**config.mk**
```make
export PLATFORM = asap7
export DESIGN_NAME = timer_programmable_flat
export DESIGN_NICKNAME = d
export VERILOG_FILES = /design/src/rtl/timer_programmable_if.sv /design/src/rtl/timer_programmable.sv /design/src/flat_wrapper.sv
export SDC_FILE = /design/constraint.sdc
export NUM_CORES = 1
export LEC_CHECK = 0
export ABC_AREA = 1
export BUFFER_PORTS_ARGS = -buffer_cell BUFx3_ASAP7_75t_R
export CAP_MARGIN = 20
export CELL_PAD_IN_SITES_DETAIL_PLACEMENT = 0
export CELL_PAD_IN_SITES_GLOBAL_PLACEMENT = 1
export CORE_MARGIN = 0.75
export CORE_UTILIZATION = 45
export CORNER = TC
export DETAILED_ROUTE_END_ITERATION = 8
export PLACE_DENSITY_LB_ADDON = 0.1
export SYNTH_ARGS = -nofsm -noshare
export SYNTH_HDL_FRONTEND = slang
export SYNTH_SLANG_ARGS = --single-unit
```
**constraint.sdc**
```tcl
# times in ps, capacitances in fF
create_clock -name clk -period 400 [get_ports clk]
set_input_delay 20 -clock clk [delete_from_list [all_inputs] [get_ports clk]]
set_output_delay 20 -clock clk [all_outputs]
set_load 2 [all_outputs]
```
**src/rtl/timer_programmable_if.sv**
```systemverilog
// Control/status bundle between a timer client (master) and timer_programmable (slave).
interface timer_if #(
  parameter int unsigned WIDTH = 8
);
  logic             en;
  logic             start;
  logic             stop;
  logic             periodic;
  logic [WIDTH-1:0] end_at;
  logic [WIDTH-1:0] count;
  logic             timer_done;
  logic             busy;

  modport master (
    output en, start, stop, periodic, end_at,
    input  count, timer_done, busy
  );

  modport slave (
    input  en, start, stop, periodic, end_at,
    output count, timer_done, busy
  );
endinterface

```
**src/rtl/timer_programmable.sv**
```systemverilog
// Programmable interval timer: one-shot/periodic, start/stop/restart, single-cycle done pulse.
// Optional prescaler enabled by defining TIMER_PRESCALE_EN.
module timer_programmable #(
  parameter int unsigned WIDTH       = 8,
  parameter int unsigned DEFAULT_END = 10,
  parameter int unsigned PRESCALE    = 1
) (
  input  logic   clk,
  input  logic   reset,
  timer_if.slave bus
);
  typedef enum logic {IDLE, RUN} state_t;

  localparam logic [WIDTH-1:0] DEF_END = WIDTH'(DEFAULT_END);

  state_t           state_q, state_d;
  logic [WIDTH-1:0] count_q, count_d;
  logic [WIDTH-1:0] end_q, end_d;
  logic             per_q, per_d;
  logic             done_q, done_d;
  logic             busy_q;
  logic             tick;
  logic             expire;

`ifdef TIMER_PRESCALE_EN
  localparam int unsigned      PRE_W    = (PRESCALE > 1) ? $clog2(PRESCALE) : 1;
  localparam logic [PRE_W-1:0] PRE_LAST = PRE_W'(PRESCALE - 1);

  logic [PRE_W-1:0] pre_q, pre_d;

  assign tick = bus.en && (pre_q == PRE_LAST);

  // Prescaler restarts on any timing discontinuity so each period is whole.
  always_comb begin
    pre_d = pre_q;
    if (bus.stop || bus.start || expire || tick) begin
      pre_d = '0;
    end else if (bus.en) begin
      pre_d = pre_q + PRE_W'(1);
    end
  end

  always_ff @(posedge clk or posedge reset) begin
    if (reset) begin
      pre_q <= '0;
    end else begin
      pre_q <= pre_d;
    end
  end
`else
  assign tick = bus.en;

  // PRESCALE has no effect without the prescaler.
  if (PRESCALE == 0) begin : g_prescale_unused
  end
`endif

  assign expire = (state_q == RUN) && tick && (count_q == end_q - WIDTH'(1));

  // Next-state logic; priority is stop > start > tick.
  always_comb begin
    state_d = state_q;
    count_d = count_q;
    end_d   = end_q;
    per_d   = per_q;
    done_d  = 1'b0;
    if (bus.stop) begin
      state_d = IDLE;
      count_d = '0;
    end else if (bus.start) begin
      state_d = RUN;
      count_d = '0;
      per_d   = bus.periodic;
      end_d   = (bus.end_at == '0) ? DEF_END : bus.end_at;
    end else if (expire) begin
      count_d = '0;
      done_d  = 1'b1;
      if (!per_q) begin
        state_d = IDLE;
      end
    end else if ((state_q == RUN) && tick) begin
      count_d = count_q + WIDTH'(1);
    end
  end

  always_ff @(posedge clk or posedge reset) begin
    if (reset) begin
      state_q <= IDLE;
      count_q <= '0;
      end_q   <= DEF_END;
      per_q   <= 1'b0;
      done_q  <= 1'b0;
      busy_q  <= 1'b0;
    end else begin
      state_q <= state_d;
      count_q <= count_d;
      end_q   <= end_d;
      per_q   <= per_d;
      done_q  <= done_d;
      busy_q  <= (state_d == RUN);
    end
  end

  assign bus.count      = count_q;
  assign bus.timer_done = done_q;
  assign bus.busy       = busy_q;
endmodule

```
**src/flat_wrapper.sv**
```systemverilog
// flat-port wrapper written by rule: the top's interface ports become plain ports
module timer_programmable_flat 
#(
  parameter int unsigned WIDTH       = 8,
  parameter int unsigned DEFAULT_END = 10,
  parameter int unsigned PRESCALE    = 1
)
  (clk, reset, bus_en, bus_start, bus_stop, bus_periodic, bus_end_at, bus_count, bus_timer_done, bus_busy);
  timer_if #(.WIDTH(WIDTH)) bus_i ();
  input  logic clk;
  input  logic reset;
  input wire logic [$bits(bus_i.en)-1:0] bus_en;
  input wire logic [$bits(bus_i.start)-1:0] bus_start;
  input wire logic [$bits(bus_i.stop)-1:0] bus_stop;
  input wire logic [$bits(bus_i.periodic)-1:0] bus_periodic;
  input wire logic [$bits(bus_i.end_at)-1:0] bus_end_at;
  output wire logic [$bits(bus_i.count)-1:0] bus_count;
  output wire logic [$bits(bus_i.timer_done)-1:0] bus_timer_done;
  output wire logic [$bits(bus_i.busy)-1:0] bus_busy;
  assign bus_i.en = bus_en;
  assign bus_i.start = bus_start;
  assign bus_i.stop = bus_stop;
  assign bus_i.periodic = bus_periodic;
  assign bus_i.end_at = bus_end_at;
  assign bus_count = bus_i.count;
  assign bus_timer_done = bus_i.timer_done;
  assign bus_busy = bus_i.busy;
  timer_programmable #(.WIDTH(WIDTH), .DEFAULT_END(DEFAULT_END), .PRESCALE(PRESCALE)) u_core (.clk(clk), .reset(reset), .bus(bus_i));
endmodule
```
**asap7_excerpts/config.mk**
```make
# Excerpt of asap7/config.mk
# A value set with ?= is a default, which the design's own settings replace.
export DONT_USE_CELLS          = *x1p*_ASAP7* *xp*_ASAP7*
export DONT_USE_CELLS          += SDF* ICG*
export MIN_ROUTING_LAYER       ?= M2
export MIN_CLK_ROUTING_LAYER   ?= M4
export MAX_ROUTING_LAYER       ?= M7
```
**asap7_excerpts/tech.lef**
```lef
# Excerpt of asap7/lef/asap7_tech_1x_201209.lef
LAYER M1
  TYPE ROUTING ;
  DIRECTION VERTICAL ;
  PITCH 0.036 ;
  WIDTH 0.018 ;
END M1
LAYER M2
  TYPE ROUTING ;
  DIRECTION HORIZONTAL ;
  WIDTH 0.018 ;
  PITCH 0.045 0.036 ;
END M2
LAYER M3
  TYPE ROUTING ;
  DIRECTION VERTICAL ;
  PITCH 0.036 ;
  WIDTH 0.018 ;
END M3
LAYER M4
  TYPE ROUTING ;
  DIRECTION HORIZONTAL ;
  PITCH 0.048 ;
  WIDTH 0.024 ;
END M4
LAYER M5
  TYPE ROUTING ;
  DIRECTION VERTICAL ;
  PITCH 0.048 ;
  WIDTH 0.024 ;
END M5
LAYER M6
  TYPE ROUTING ;
  DIRECTION HORIZONTAL ;
  PITCH 0.064 ;
  WIDTH 0.032 ;
END M6
LAYER M7
  TYPE ROUTING ;
  DIRECTION VERTICAL ;
  PITCH 0.064 ;
  WIDTH 0.032 ;
  TYPE ROUTING ;
  DIRECTION VERTICAL ;
END M7
# Excerpt of asap7/lef/asap7sc7p5t_28_R_1x_220121a.lef
SITE asap7sc7p5t
  CLASS CORE ;
  SIZE 0.054 BY 0.270 ;
END asap7sc7p5t
```
**asap7_excerpts/setRC.tcl**
```tcl
# Excerpt of asap7/setRC.tcl
# Resistance in kohm and capacitance in fF, per um of wire. Final timing uses extracted values instead.
set_layer_rc -layer M2 -resistance 4.62311E-02 -capacitance 1.84542E-01
set_layer_rc -layer M3 -resistance 3.63251E-02 -capacitance 1.53955E-01
set_layer_rc -layer M4 -resistance 2.03083E-02 -capacitance 1.89434E-01
set_layer_rc -layer M5 -resistance 1.93005E-02 -capacitance 1.71593E-01
set_layer_rc -layer M6 -resistance 1.18619E-02 -capacitance 1.76146E-01
set_layer_rc -layer M7 -resistance 1.25311E-02 -capacitance 1.47030E-01
set_wire_rc -signal -resistance 3.23151E-02 -capacitance 1.73323E-01
set_wire_rc -clock -resistance 5.13971E-02 -capacitance 1.44549E-01
```
**asap7_excerpts/cells.lib**
```liberty
/* Parts of the Liberty data used for synthesis and timing (excerpt, values as in the source). It
   holds, for a selection of cell families, the type with the most instances after synthesis of the
   first run. Some cells of the worst setup path after layout of the first run are included. Delay
   tables are given for some arcs of that path, cut to the rows and columns near its slews and
   loads. Further tables are examples, with their first few index points only. All files have the
   units and conditions of the first. Everything else is left out. */
/* asap7/lib/NLDM/asap7sc7p5t_AO_RVT_TT_nldm_211120.lib.gz */
library (asap7sc7p5t_AO_RVT_TT_nldm_211120) {
  delay_model : table_lookup;
  capacitive_load_unit (1,ff);
  leakage_power_unit : "1pW";
  time_unit : "1ps";
  voltage_unit : "1V";
  nom_temperature : 25;
  nom_voltage : 0.7;
  operating_conditions (PVT_0P7V_25C) {
    process : 1;
    temperature : 25;
    voltage : 0.7;
  }
  lu_table_template (delay_template_7x7_x1) {
    variable_1 : input_net_transition;
    variable_2 : total_output_net_capacitance;
  }
  cell (AOI21x1_ASAP7_75t_R) {
    area : 0.11664;
    pin (Y) {
      direction : output;
      function : "(!A1 * !B) + (!A2 * !B)";
      max_capacitance : 23.04;
      timing () {
        related_pin : "A2";
        timing_sense : negative_unate;
        timing_type : combinational;
        cell_rise (delay_template_7x7_x1) {
          index_1 ("10, 20, 40");
          index_2 ("0.72, 1.44, 2.88, 5.76, 11.52, 23.04");
          values ( \
            "11.6247, 14.4887, 20.0967, 31.2791, 53.5571, 98.0454", \
            "14.1163, 17.1697, 22.8172, 33.9947, 56.2696, 100.784", \
            "17.6764, 21.3561, 27.8388, 39.3208, 61.6117, 106.311" \
          );
        }
      }
    }
    pin (A1) {
      direction : input;
      capacitance : 1.11252;
      rise_capacitance : 1.09883;
      fall_capacitance : 1.11252;
    }
    pin (A2) {
      direction : input;
      capacitance : 0.963289;
      rise_capacitance : 0.963289;
      fall_capacitance : 0.962465;
    }
    pin (B) {
      direction : input;
      capacitance : 1.13437;
      rise_capacitance : 1.13437;
      fall_capacitance : 1.1324;
    }
  }
}
/* asap7/lib/NLDM/asap7sc7p5t_INVBUF_RVT_TT_nldm_220122.lib.gz */
library (asap7sc7p5t_INVBUF_RVT_TT_nldm_211120) {
  cell (INVx1_ASAP7_75t_R) {
    area : 0.04374;
    leakage_power () {
      value : 51.1588;
    }
    pin (Y) {
      direction : output;
      function : "!A";
      max_capacitance : 46.08;
    }
    pin (A) {
      direction : input;
      capacitance : 0.619928;
      rise_capacitance : 0.619928;
      fall_capacitance : 0.619647;
    }
  }
}
/* asap7/lib/NLDM/asap7sc7p5t_OA_RVT_TT_nldm_211120.lib.gz */
library (asap7sc7p5t_OA_RVT_TT_nldm_211120) {
  lu_table_template (delay_template_7x7_x1) {
    variable_1 : input_net_transition;
    variable_2 : total_output_net_capacitance;
  }
  cell (OAI21x1_ASAP7_75t_R) {
    area : 0.11664;
    pin (Y) {
      direction : output;
      function : "(!A1 * !A2) + (!B)";
      max_capacitance : 46.08;
      timing () {
        related_pin : "A1";
        timing_sense : negative_unate;
        timing_type : combinational;
        cell_fall (delay_template_7x7_x1) {
          index_1 ("10, 20, 40");
          index_2 ("0.72, 1.44");
          values ( \
            "8.78214, 10.9496", \
            "10.4612, 12.9974", \
            "12.9795, 16.0822" \
          );
        }
      }
    }
    pin (A1) {
      direction : input;
      capacitance : 1.1124;
      rise_capacitance : 1.1124;
      fall_capacitance : 1.09705;
    }
    pin (A2) {
      direction : input;
      capacitance : 0.952497;
      rise_capacitance : 0.952497;
      fall_capacitance : 0.952422;
    }
    pin (B) {
      direction : input;
      capacitance : 1.25069;
      rise_capacitance : 1.24855;
      fall_capacitance : 1.25069;
    }
  }
}
/* asap7/lib/NLDM/asap7sc7p5t_SEQ_RVT_TT_nldm_220123.lib */
library (asap7sc7p5t_SEQ_RVT_TT_nldm_220123) {
  lu_table_template (delay_template_7x7) {
    variable_1 : input_net_transition;
    variable_2 : total_output_net_capacitance;
  }
  power_lut_template (passive_power_template_7x1) {
    variable_1 : input_transition_time;
  }
  cell (DFFASRHQNx1_ASAP7_75t_R) {
    area : 0.37908;
    leakage_power () {
      value : 288.555;
    }
    pin (QN) {
      direction : output;
      function : "IQN";
      max_capacitance : 46.08;
      timing () {
        related_pin : "CLK";
        timing_sense : non_unate;
        timing_type : rising_edge;
        cell_fall (delay_template_7x7) {
          index_1 ("20, 40, 80");
          index_2 ("5.76, 11.52");
          values ( \
            "85.7377, 107.359", \
            "91.4094, 113.046", \
            "99.6339, 121.274" \
          );
        }
      }
    }
    pin (CLK) {
      direction : input;
      capacitance : 0.462899;
      rise_capacitance : 0.462899;
      fall_capacitance : 0.461096;
      internal_power () {
        when : "(!D * !RESETN * !SETN * !QN)";
        rise_power (passive_power_template_7x1) {
          index_1 ("5, 10, 20");
          values ( \
            "0.267014, 0.264108, 0.259228" \
          );
        }
      }
    }
    pin (D) {
      direction : input;
      capacitance : 0.561679;
      rise_capacitance : 0.561679;
      fall_capacitance : 0.558755;
    }
    pin (RESETN) {
      direction : input;
      capacitance : 0.73979;
      rise_capacitance : 0.73979;
      fall_capacitance : 0.737324;
    }
    pin (SETN) {
      direction : input;
      capacitance : 1.07945;
      rise_capacitance : 1.07724;
      fall_capacitance : 1.07945;
    }
    ff (IQN,IQNN) {
      clear : "!SETN";
      clocked_on : "CLK";
      next_state : "!D";
      preset : "!RESETN";
    }
  }
}
/* asap7/lib/NLDM/asap7sc7p5t_SIMPLE_RVT_TT_nldm_211120.lib.gz */
library (asap7sc7p5t_SIMPLE_RVT_TT_nldm_211120) {
  lu_table_template (delay_template_7x7_x1) {
    variable_1 : input_net_transition;
    variable_2 : total_output_net_capacitance;
  }
  power_lut_template (power_template_7x7_x1) {
    variable_1 : input_transition_time;
    variable_2 : total_output_net_capacitance;
  }
  cell (AND3x2_ASAP7_75t_R) {
    area : 0.10206;
    pin (Y) {
      direction : output;
      function : "(A * B * C)";
      max_capacitance : 92.16;
      timing () {
        related_pin : "A";
        timing_sense : positive_unate;
        timing_type : combinational;
        cell_rise (delay_template_7x7_x1) {
          index_1 ("40, 80");
          index_2 ("1.44, 2.88, 5.76");
          values ( \
            "36.7671, 40.9843, 48.0089", \
            "45.1883, 49.5315, 56.6829" \
          );
        }
      }
    }
    pin (A) {
      direction : input;
      capacitance : 0.590458;
      rise_capacitance : 0.589166;
      fall_capacitance : 0.590458;
    }
    pin (B) {
      direction : input;
      capacitance : 0.550805;
      rise_capacitance : 0.550805;
      fall_capacitance : 0.539369;
    }
    pin (C) {
      direction : input;
      capacitance : 0.584114;
      rise_capacitance : 0.584114;
      fall_capacitance : 0.571866;
    }
  }
  cell (NAND2x1_ASAP7_75t_R) {
    area : 0.08748;
    leakage_power () {
      value : 91.2355;
    }
    pin (Y) {
      direction : output;
      function : "(!A) + (!B)";
      max_capacitance : 46.08;
      internal_power () {
        related_pin : "B";
        rise_power (power_template_7x7_x1) {
          index_1 ("5, 10");
          index_2 ("0.72, 1.44, 2.88");
          values ( \
            "0.193895, 0.201608, 0.207855", \
            "0.186267, 0.19231, 0.1993" \
          );
        }
      }
    }
    pin (A) {
      direction : input;
      capacitance : 0.990183;
      rise_capacitance : 0.990183;
      fall_capacitance : 0.953971;
    }
    pin (B) {
      direction : input;
      capacitance : 0.990331;
      rise_capacitance : 0.988843;
      fall_capacitance : 0.990331;
    }
  }
  cell (NAND3x2_ASAP7_75t_R) {
    area : 0.2916;
    pin (Y) {
      direction : output;
      function : "(!A) + (!B) + (!C)";
      max_capacitance : 92.16;
      timing () {
        related_pin : "B";
        timing_sense : negative_unate;
        timing_type : combinational;
        cell_rise (delay_template_7x7_x1) {
          index_1 ("80, 160, 320");
          index_2 ("5.76, 11.52, 23.04");
          values ( \
            "46.7584, 60.8962, 84.2731", \
            "64.6676, 83.5787, 113.244", \
            "90.7735, 115.779, 157.229" \
          );
        }
      }
    }
    pin (A) {
      direction : input;
      capacitance : 2.64384;
      rise_capacitance : 2.63564;
      fall_capacitance : 2.64384;
    }
    pin (B) {
      direction : input;
      capacitance : 2.58437;
      rise_capacitance : 2.58437;
      fall_capacitance : 2.48256;
    }
    pin (C) {
      direction : input;
      capacitance : 2.38467;
      rise_capacitance : 2.38467;
      fall_capacitance : 2.26772;
    }
  }
  cell (NOR2x1_ASAP7_75t_R) {
    area : 0.08748;
    leakage_power () {
      value : 82.0628;
    }
    pin (Y) {
      direction : output;
      function : "(!A * !B)";
      max_capacitance : 46.08;
      timing () {
        related_pin : "A";
        timing_sense : negative_unate;
        timing_type : combinational;
        cell_fall (delay_template_7x7_x1) {
          index_1 ("5, 10, 20");
          index_2 ("0.72, 1.44, 2.88, 5.76");
          values ( \
            "8.83461, 11.2902, 16.0554, 25.5098", \
            "10.4794, 12.9493, 17.715, 27.2421", \
            "13.661, 16.4268, 21.2972, 30.6636" \
          );
        }
      }
    }
    pin (A) {
      direction : input;
      capacitance : 1.00136;
      rise_capacitance : 0.963743;
      fall_capacitance : 1.00136;
    }
    pin (B) {
      direction : input;
      capacitance : 1.01718;
      rise_capacitance : 1.01718;
      fall_capacitance : 1.01471;
    }
  }
  cell (NOR2x2_ASAP7_75t_R) {
    area : 0.1458;
    pin (Y) {
      direction : output;
      function : "(!A * !B)";
      max_capacitance : 92.16;
      timing () {
        related_pin : "B";
        timing_sense : negative_unate;
        timing_type : combinational;
        cell_fall (delay_template_7x7_x1) {
          index_1 ("40, 80");
          index_2 ("5.76, 11.52, 23.04");
          values ( \
            "26.3428, 36.6075, 55.2911", \
            "35.2838, 48.8873, 69.9344" \
          );
        }
      }
    }
    pin (A) {
      direction : input;
      capacitance : 1.93079;
      rise_capacitance : 1.86264;
      fall_capacitance : 1.93079;
    }
    pin (B) {
      direction : input;
      capacitance : 2.05083;
      rise_capacitance : 2.05083;
      fall_capacitance : 2.04352;
    }
  }
}
```
# --- Use of the excerpt's cells after synthesis of the first run ---
synth_cell_usage:
  columns: ["cell", "n", "total_area_um2"]
  rows:
  - ["DFFASRHQNx1", 19, 7.203]
  - ["NAND2x1", 18, 1.575]
  - ["NOR2x1", 18, 1.575]
  - ["INVx1", 18, 0.787]
  - ["AOI21x1", 11, 1.283]
  - ["OAI21x1", 9, 1.050]
  - ["AND3x2", 4, 0.408]
  - ["NOR2x2", 3, 0.437]
  - ["NAND3x2", 1, 0.292]
  - ["types not in the excerpt (20)", 51, 5.249]
  - ["all cells", 152, 19.858]

# --- Worst setup path after layout of the first run, arc by arc ---
# Loads are pin plus wire capacitance. Wire resistance can move a delay away from a plain table lookup.
layout_path_start:
  path_type: "reg2reg"
  launch_clk_at_ps: 45.5
layout_path_arcs:
  columns: ["cell", "arc", "edge_in_out", "input_wire_delay_ps", "input_slew_ps", "load_fF", "cell_delay_ps", "out_arrival_ps"]
  rows:
  - ["DFFASRHQNx1", "CLK->QN", "rise->fall", 0.0, 31.7, 9.84, 103.5, 149.0]
  - ["NAND3x2", "B->Y", "fall->rise", 1.4, 87.8, 6.40, 50.0, 200.4]
  - ["NOR2x2", "B->Y", "rise->fall", 0.4, 53.8, 6.56, 30.8, 231.7]
  - ["AOI21x1", "A2->Y", "fall->rise", 0.6, 37.4, 1.35, 20.3, 252.6]
  - ["OAI21x1", "A1->Y", "rise->fall", 0.2, 27.1, 1.03, 12.5, 265.3]
  - ["NAND2x1", "A->Y", "fall->rise", 0.1, 15.1, 1.08, 15.4, 280.8]
  - ["NOR2x1", "A->Y", "rise->fall", 0.1, 17.2, 2.55, 19.1, 300.0]
  - ["AOI21x1", "A2->Y", "fall->rise", 0.2, 23.9, 6.04, 35.7, 335.9]
  - ["AND3x2", "A->Y", "rise->rise", 1.1, 60.7, 0.64, 38.7, 375.7]
layout_capture:
  arrival_time_ps: 375.8
  required_time_ps: 430.5
  slack_ps: 54.7

==> flow_summary_export.csv, run 1 <==
group,metric,value,unit
outcome,status,"finished, final reports clean",
synth,synth.yosys.seq_area_share,36.3,%
placed_design,portBuffers,23,
power_and_ir_drop,p_sw_share,41.3,%
power_and_ir_drop,pwr-share-comb,34.3,%
grt,grt_pass1_wl,623,µm
clock_tree,tritoncts,"done",
die,die_x,8.14,µm
final_layout,area_growth,21.7,%
final_layout,drive_above_1_share,32.3,%
sta,finClkSkew,3.94,ps
sta,hold_viol_final,0,
synth,synth-compound-area-share,18.9,%
critical_path,ff2ff_path_depth,8,
power_and_ir_drop,p_leak,0.0176,µW
final_layout,layout.cells.non_filler,246,
synth,synthTopCellsByArea,"DFFASRHQNx1 (36%), NAND2x1 (7.9%), NOR2x1 (7.9%)",
critical_path,crit_path_end_kind,"flop",
sta,min_period,345,ps
route,num_vias,1406,
grt,grt_pass1_vias,1422,
route,wl,353,µm
critical_path,crit_type,"flop to flop",
grt,grt_max_degree,20,
placed_design,dp_hpwl,289,µm
clock_tree,clkLatencyLatePin,46,ps
final_layout,multi_input_area,10.9,µm²
critical_path,startpoint_type,"flop",
sta,max_freq,2.90,GHz
sta,post-route-period-util,86.3,%
sta,tns,0,ps
final_layout,fin_nets,213,
route,drtIter0Drc,16,
power_and_ir_drop,seq_power_share,45.0,%
critical_path,crit_required,430,ps
power_and_ir_drop,p_sw,54.7,µW
sta,slew_viol_final,0,
sta,grt_setup_unrepaired,"false",
die,core_area,42.7,µm²
route,routedWlPerCell,1.43,µm
sta,final-setup-viol-count,0,
die,io_pins,24,
synth,syn_avg_cell_area,0.131,µm²
synth,yosys.area_share.simple,32.7,%
sta,worst_slew_pin_slew,168,ps
clock_tree,clkTransAtPathRegs,32,ps
die,rows,24,
synth,synth_area_leader_cell,"DFFASRHQNx1",
placed_design,dp_worst_setup_slack,58.4,ps
min_path,hold_depth,3,
clock_tree,cts_root_buffer,"BUFx2",
clock_tree,clockBufferDepth,2,
synth,synth.distinct_cells,29,
route,dr.pass1.iters,4,
placed_design,gp_congestion,0.544,
synth,ys_warn_count,1,
route,ant_nets,0,
power_and_ir_drop,p_int,77.9,µW
route,drt-vias-per-instance,5.72,
synth,synth_comb_area_leader,"simple AND/OR/NAND/NOR gates",
critical_path,arrival,376,ps
final_layout,layout_commonest_cell,"BUFx3",
clock_tree,cts-buffers-inserted,3,
route,drc,0,
min_path,min-delay-start,"bus_end_at[2]",
placed_design,dp_cells,235,
grt,grt_use_total,7.43,%
sta,fin_ws,54.7,ps
sta,slew_headroom,47.5,%
synth,yosys.area.top_type_share,36.3,%
critical_path,cp_max_fo,8,
clock_tree,cts_max_level,1,
synth,synth_xor_area_share,3.30,%
critical_path,rr_endpoint,"u_core.bus.count[2]",
synth,synth_area,19.9,µm²
min_path,min_to,"u_core.end_q[2]",
final_layout,seq_area,7.20,µm²
final_layout,diodes,0,
job,maxCapViolCount,0,
final_layout,final_cell_mix,"BUFx3 (23), DFFASRHQNx1 (19), TIEHIx1 (19)",
synth,synth-adder-area-share,0,%
die,die_height,8.14,µm
grt,grt_overflow_total,0,
min_path,worstHoldPathType,"input port to flop",
power_and_ir_drop,power_density,5490,nW/µm²
critical_path,reg2reg_from,"u_core.end_q[1]",
power_and_ir_drop,ir_drop,1.05,mV
critical_path,rrSetupSlack,55,ps
die,dieArea,66.3,µm²
synth,synth_seq_cells,19,
power_and_ir_drop,clockPowerShare,20.7,%
synth,synthCells,152,
clock_tree,cts_setup_buffers,0,
critical_path,crit_path_start,"u_core.end_q[1]",
final_layout,n_fill_cell,261,
sta,whs,1.46,ps
die,start_util,46.5,%
clock_tree,clkSinkCount,19,
worst max-delay path by stage:
| stage | end | slack [ps] | cells after the start |
|---|---|---|---|
| after global routing | u_core.bus.count[0] | 37 | 10 |
| after floorplan | u_core.bus.count[1] | 104 | 9 |
| final | u_core.bus.count[2] | 55 | 8 |
| after CTS | u_core.bus.count[5] | 54 | 8 |
| after global placement | u_core.bus.count[2] | 63 | 9 |
| after detailed placement | u_core.bus.count[5] | 58 | 8 |
routing by layer:
metal,track usage (%),wire [µm],vias to the layer above
M1,-,-,557
M2,15.9,139,771
M3,15.1,179,60
M4,2.17,20,18
M5,2.87,13,0
M6,0,0,0
M7,0,0,-
worst max-delay path, stage by stage (launching register included):
cell	delay, ps
DFFASRHQNx1	104
NAND3x2	50
NOR2x2	31
AOI21x1	20
OAI21x1	13
NAND2x1	15
NOR2x1	19
AOI21x1	36
AND3x2	39
synthesized netlist by cell type (all sizes together):
cell / instances
AND2: 6
AND3: 9
AND4: 1
AO21: 6
AOI21: 11
AOI22: 2
BUF: 6
DFFASRHQN: 19
INV: 22
NAND2: 20
NAND3: 2
NOR2: 21
OA21: 6
OAI21: 9
OR2: 1
OR3: 2
OR4: 3
OR5: 1
TIEHI: 1
XNOR2: 2
XOR2: 2
kinds of logic (layout without fill, tap and decap cells):
family          Yosys count  after routing
compound gates           34             34
buf+inv                  28             56
simple gates             66             66
flops                    19             19
other cells               1             19
xor+xnor                  4              4
metrics by stage:
step / util [%] / power (µW) / cell area (µm²)
6_report: 56.6 / 133 / 24.2
5_1_grt: 56.6 / 139 / 24.2
4_1_cts: 56.5 / 133 / 24.1
3_5_place_dp: 54.7 / 106 / 23.4
3_3_place_gp: 54.7 / 105 / 23.4
2_1_floorplan: - / 100 / 20.6
area by class of cell:
class | count | area share (%)
repair buffers | 30 | 10.4
well taps | 48 | 5.79
tie cells | 19 | 3.44
multi-input cells | 104 | 45.1
inverters | 22 | 4.22
flip-flops and latches | 19 | 29.8
clock buffers | 4 | 1.21
state kept, by name, summed over array words and instances (netlist names):
| name | cells |
|---|---|
| u_core.end_q | 8 |
| u_core.per_q | 1 |
| u_core.bus.count | 8 |
| u_core.bus.timer_done | 1 |
| u_core.state_q | 1 |
power by group through the flow:
stage,logic [µW],clock network (µW),registers [µW]
6_report,45.6,27.5,59.7
5_1_grt,48.7,29.5,60.6
4_1_cts,45.6,27.8,60.0
3_5_place_dp,44.5,0,61.3
3_3_place_gp,44.0,0,61.1
2_1_floorplan,47.7,0,52.6
what timing repair did:
item,CTS,global route
resized for setup,0,0
endpoints found under the hold margin,6,1
hold buffers,6,1
Note: power is estimated with default switching activity, not from simulation.
==> run 2: changes to the inputs <==
--- a/config.mk
+++ b/config.mk
@@ -11,10 +11,11 @@
 export CELL_PAD_IN_SITES_DETAIL_PLACEMENT = 0
 export CELL_PAD_IN_SITES_GLOBAL_PLACEMENT = 1
 export CORE_MARGIN = 0.75
-export CORE_UTILIZATION = 45
+export CORE_UTILIZATION = 48
 export CORNER = TC
 export DETAILED_ROUTE_END_ITERATION = 8
 export PLACE_DENSITY_LB_ADDON = 0.1
+export SETUP_SLACK_MARGIN = 40.0
 export SYNTH_ARGS = -nofsm -noshare
 export SYNTH_HDL_FRONTEND = slang
 export SYNTH_SLANG_ARGS = --single-unit
==> constraint.sdc (replaced) <==
# times in ps, capacitances in fF
create_clock -name clk -period 440 [get_ports clk]
set_input_delay 22 -clock clk [delete_from_list [all_inputs] [get_ports clk]]
set_output_delay 22 -clock clk [all_outputs]
set_load 2 [all_outputs]
==> flow_summary_export.csv, run 2 (same netlist as run 1, synthesis figures left out) <==
group,metric,value,unit
outcome,status,"finished, final reports clean",
sta,slew_headroom,47.0,%
clock_tree,clkSinkCount,19,
clock_tree,tritoncts,"done",
final_layout,layout_commonest_cell,"BUFx3",
die,die_x,7.93,µm
final_layout,n_fill_cell,245,
die,dieArea,62.9,µm²
final_layout,fin_nets,212,
clock_tree,cts-buffers-inserted,3,
route,dr.pass1.iters,2,
grt,grt_pass1_vias,1443,
power_and_ir_drop,power_density,5010,nW/µm²
route,num_vias,1438,
clock_tree,cts_max_level,1,
placed_design,dpl_cell_area,23.3,µm²
critical_path,arrival,377,ps
sta,tns,0,ps
min_path,worstHoldPathType,"input port to flop",
critical_path,crit_path_end_kind,"flop",
sta,hold_viol_final,0,
die,die_height,7.93,µm
placed_design,dp_hpwl,283,µm
clock_tree,clockBufferDepth,2,
grt,grt_use_total,7.79,%
job,maxCapViolCount,0,
sta,finClkSkew,3.67,ps
sta,final-setup-viol-count,0,
die,io_pins,24,
sta,post-route-period-util,78.9,%
critical_path,crit_type,"flop to flop",
sta,slew_viol_final,0,
route,drc,0,
clock_tree,cts_setup_buffers,0,
route,dr_wl_m4,21,µm
critical_path,startpoint_type,"flop",
clock_tree,clkTransAtPathRegs,32,ps
final_layout,final_cell_mix,"BUFx3 (23), DFFASRHQNx1 (19), TIEHIx1 (19)",
placed_design,portBuffers,23,
sta,max_freq,2.88,GHz
route,wl_m3,174,µm
route,m2_length,143,µm
clock_tree,cts_root_buffer,"BUFx2",
die,rows,23,
placed_design,gp_congestion,0.507,
die,start_util,49.8,%
route,wl,352,µm
final_layout,area_growth,21.1,%
critical_path,cp_max_fo,8,
sta,grt_setup_unrepaired,"false",
final_layout,multi_input_area,10.9,µm²
final_layout,seq_area,7.20,µm²
sta,worst_slew_pin_slew,170,ps
route,routedWlPerCell,1.45,µm
die,core_area,39.9,µm²
final_layout,diodes,0,
final_layout,drive_above_1_share,32.0,%
power_and_ir_drop,ir_drop,1.30,mV
power_and_ir_drop,p_leak,0.0175,µW
sta,min_period,347,ps
clock_tree,clkLatencyLatePin,46,ps
grt,grt_max_degree,20,
critical_path,crit_required,470,ps
grt,grt_pass1_wl,602,µm
route,ant_nets,0,
grt,grt_overflow_total,0,
route,drt-vias-per-instance,5.92,
final_layout,final_cell_area,24.0,µm²
route,drtIter0Drc,3,
route,top_layer,"M5",
-- run 2: cell types whose count changed in the layout (fill, tap and decap cells not counted) --
cell   before  now
BUFx2      11   10
-- run 2: worst paths after layout --
kind,endpoint,slack (ps),cells after the start,startpoint
setup reg to reg,u_core.bus.count[2],93,8,u_core.end_q[1]
min in group asynchronous,u_core.bus.count[7],10,2,reset
hold reg to reg,u_core.per_q,71,2,u_core.per_q
hold / removal,u_core.end_q[4],3,3,bus_end_at[4]
setup / recovery,u_core.bus.count[2],93,8,u_core.end_q[1]
max in group asynchronous,u_core.end_q[1],356,2,reset
-- run 2: per-stage QoR --
stage / hold slack [ps] / instances / worst slack (ps) / total power, µW / util [%]
3_3_place_gp: 47.3 / 233 / 104 / 95.5 / 58.4
2_1_floorplan: 29.7 / 170 / 144 / 91.3 / -
4_1_cts: 2.67 / 243 / 93.4 / 121 / 60.2
6_report: 2.80 / 243 / 92.8 / 120 / 60.2
3_5_place_dp: 47.3 / 233 / 97.7 / 96.2 / 58.4
5_1_grt: 2.07 / 243 / 80.4 / 126 / 60.2
-- run 2: layout make-up --
class                   instances  share of cell area (%)
clock buffers                   4                    1.21
inverters                      22                    4.25
multi-input cells             104                    45.4
flip-flops and latches         19                    30.0
well taps                      46                    5.58
tie cells                      19                    3.46
repair buffers                 29                    10.2
-- run 2: power by group --
| part | total, µW | switching [µW] | internal [µW] |
|---|---|---|---|
| registers | 54.5 | 11.3 | 43.2 |
| logic | 41.2 | 23.0 | 18.3 |
| clock network | 24.8 | 15.5 | 9.29 |
| total | 120 | 49.7 | 70.8 |
-- run 2: critical path, cell delays in order, from the launching register on --
cell and delay (ps):
DFFASRHQNx1 105, NAND3x2 51, NOR2x2 31, AOI21x1 20, OAI21x1 13, NAND2x1 15, NOR2x1 18, AOI21x1 34
AND3x2 39
-- run 2: metal layers --
metal	vias up	GRT usage, %
M4	19	1.95
M1	555	-
M5	0	2.56
M3	62	16.1
M7	-	0
M2	802	17.3
M6	0	0
-- run 2: what timing repair did --
action | CTS | global route
endpoints found under the setup margin | 0 | 0
hold buffers | 6 | 0
endpoints found under the hold margin | 6 | 0
resized for setup | 0 | 0
==> run 3: changes to the inputs <==
--- a/config.mk
+++ b/config.mk
@@ -11,7 +11,7 @@
 export CELL_PAD_IN_SITES_DETAIL_PLACEMENT = 0
 export CELL_PAD_IN_SITES_GLOBAL_PLACEMENT = 1
 export CORE_MARGIN = 0.75
-export CORE_UTILIZATION = 48
+export CORE_UTILIZATION = 40
 export CORNER = TC
 export DETAILED_ROUTE_END_ITERATION = 8
 export PLACE_DENSITY_LB_ADDON = 0.1
==> constraint.sdc (replaced) <==
# times in ps, capacitances in fF
create_clock -name clk -period 305 [get_ports clk]
set_input_delay 15.25 -clock clk [delete_from_list [all_inputs] [get_ports clk]]
set_output_delay 15.25 -clock clk [all_outputs]
set_load 2 [all_outputs]
==> flow_summary_export.csv, run 3 (same netlist as run 1, synthesis figures left out) <==
group,metric,value,unit
outcome,status,"finished with violations",
outcome,violations,"setup timing",
sta,worst_slew_pin_slew,150,ps
sta,slew_headroom,53.1,%
critical_path,crit_path_end_kind,"flop",
die,start_util,41.9,%
critical_path,startpoint_type,"flop",
clock_tree,cts.repair.resized,0,
power_and_ir_drop,p_leak,0.0204,µW
final_layout,area_growth,32.0,%
final_layout,layout.cells.non_filler,270,
final_layout,final_cell_mix,"BUFx3 (33), BUFx2 (20), DFFASRHQNx1 (19), TIEHIx1 (19)",
critical_path,crit_required,336,ps
placed_design,dpl_cell_area,24.6,µm²
sta,tns,-1.89,ps
die,die_height,8.55,µm
clock_tree,cts-buffers-inserted,3,
route,drtIter0Drc,9,
sta,final-setup-viol-count,1,
final_layout,diodes,0,
sta,min_period,307,ps
final_layout,fin_nets,235,
placed_design,gp_congestion,0.518,
route,drt-vias-per-instance,5.62,
job,maxCapViolCount,0,
clock_tree,clkSinkCount,19,
sta,post-route-period-util,101,%
critical_path,arrival,338,ps
placed_design,dp_cells,248,
clock_tree,clkLatencyLatePin,47,ps
final_layout,n_fill_cell,292,
power_and_ir_drop,power_density,7150,nW/µm²
final_layout,final_cell_area,26.2,µm²
clock_tree,clockBufferDepth,2,
sta,grt_setup_unrepaired,"true",
critical_path,cp_max_fo,8,
route,dr.pass1.iters,2,
min_path,hold_depth,3,
final_layout,drive_above_1_share,39.5,%
sta,max_freq,3.26,GHz
critical_path,ff2ff_path_depth,11,
die,die_x,8.55,µm
critical_path,crit_type,"flop to flop",
route,wl,372,µm
final_layout,layout_commonest_cell,"BUFx3",
min_path,worstHoldPathType,"input port to flop",
route,ant_nets,0,
clock_tree,tritoncts,"done",
die,core_area,47.4,µm²
route,num_vias,1517,
clock_tree,clkTransAtPathRegs,32,ps
die,io_pins,24,
route,drc,0,
placed_design,dp_hpwl,296,µm
sta,finClkSkew,4.00,ps
die,dieArea,73.0,µm²
clock_tree,cts_root_buffer,"BUFx2",
placed_design,portBuffers,23,
grt,grt_overflow_total,0,
power_and_ir_drop,ir_drop,1.51,mV
clock_tree,cts_max_level,1,
grt,grt_max_degree,20,
sta,slew_viol_final,0,
grt,grt_pass1_wl,635,µm
critical_path,rrSetupSlack,-2,ps
sta,hold_viol_final,0,
grt,grt_use_total,7.18,%
route,routedWlPerCell,1.38,µm
die,rows,25,
power_and_ir_drop,power,187,µW
grt,grt_pass1_vias,1499,
sta,fin_ws,-1.89,ps
-- run 3: changes by cell type in the layout (fill, tap and decap cells not counted) --
cell,previous run,this run
INVx1,18,17
INVx2,4,5
BUFx2,10,20
BUFx3,23,33
BUFx6f,0,3
-- run 3: path summary, 6_finish.rpt --
check	from	to
worst max-delay path	u_core.end_q[2]	u_core.bus.count[1]
worst min-delay path	bus_end_at[7]	u_core.end_q[7]
worst max register to register	u_core.end_q[2]	u_core.bus.count[1]
worst min register to register	u_core.per_q	u_core.per_q
max in group asynchronous	reset	u_core.end_q[3]
min in group asynchronous	reset	u_core.bus.count[6]
-- run 3: critical path, cell delays in order, from the launching register on --
cell	delay (ps)
DFFASRHQNx1	84
BUFx6f	30
AOI21x1	11
INVx1	10
AOI21x1	13
NOR2x1	14
NAND2x1	15
NOR2x1	12
NAND2x1	13
NOR2x1	15
AOI21x1	34
AND3x2	37
-- run 3: power by group --
part	internal, µW	leakage (µW)	switching (µW)
sequential	62.2	0.00310	7.14
clock	13.4	0.000273	22.9
combinational	37.1	0.0171	44.6
-- run 3: area by class of cell --
cell class / count / area, µm² / share of cell area [%]
Tap cell: 50 / 1.46 / 5.56
Sequential cell: 19 / 7.20 / 27.5
Clock buffer: 4 / 0.292 / 1.11
Inverter: 22 / 1.04 / 3.95
Timing Repair Buffer: 52 / 4.49 / 17.1
Multi-Input combinational cell: 104 / 10.9 / 41.6
Tie cell: 19 / 0.831 / 3.17
-- run 3: layer usage --
layer	share of wire [%]	routed length, µm	track usage, %	vias up
M7	0	0	0	-
M6	0	0	0	0
M5	3.5	13	2.67	0
M4	6.5	24	1.54	18
M3	51	188	14.8	59
M2	39	146	15.9	838
M1	-	-	-	602
-- run 3: stage by stage --
stage	hold slack, ps	util [%]	setup WS, ps
final	4.01	55.3	-1.89
after global placement	40.7	51.9	-1.23
after global routing	0.802	55.3	-16.0
after detailed placement	41.2	51.9	-5.28
after CTS	0.747	54.9	-4.37
after floorplan	22.9	-	22.8
-- run 3: repair_timing --
action	in CTS	in global routing
setup buffers	2	0
setup endpoints to repair	10	10
hold buffers	13	3
endpoints found under the hold margin	29	4
pin swaps	4	1
gates cloned	0	0
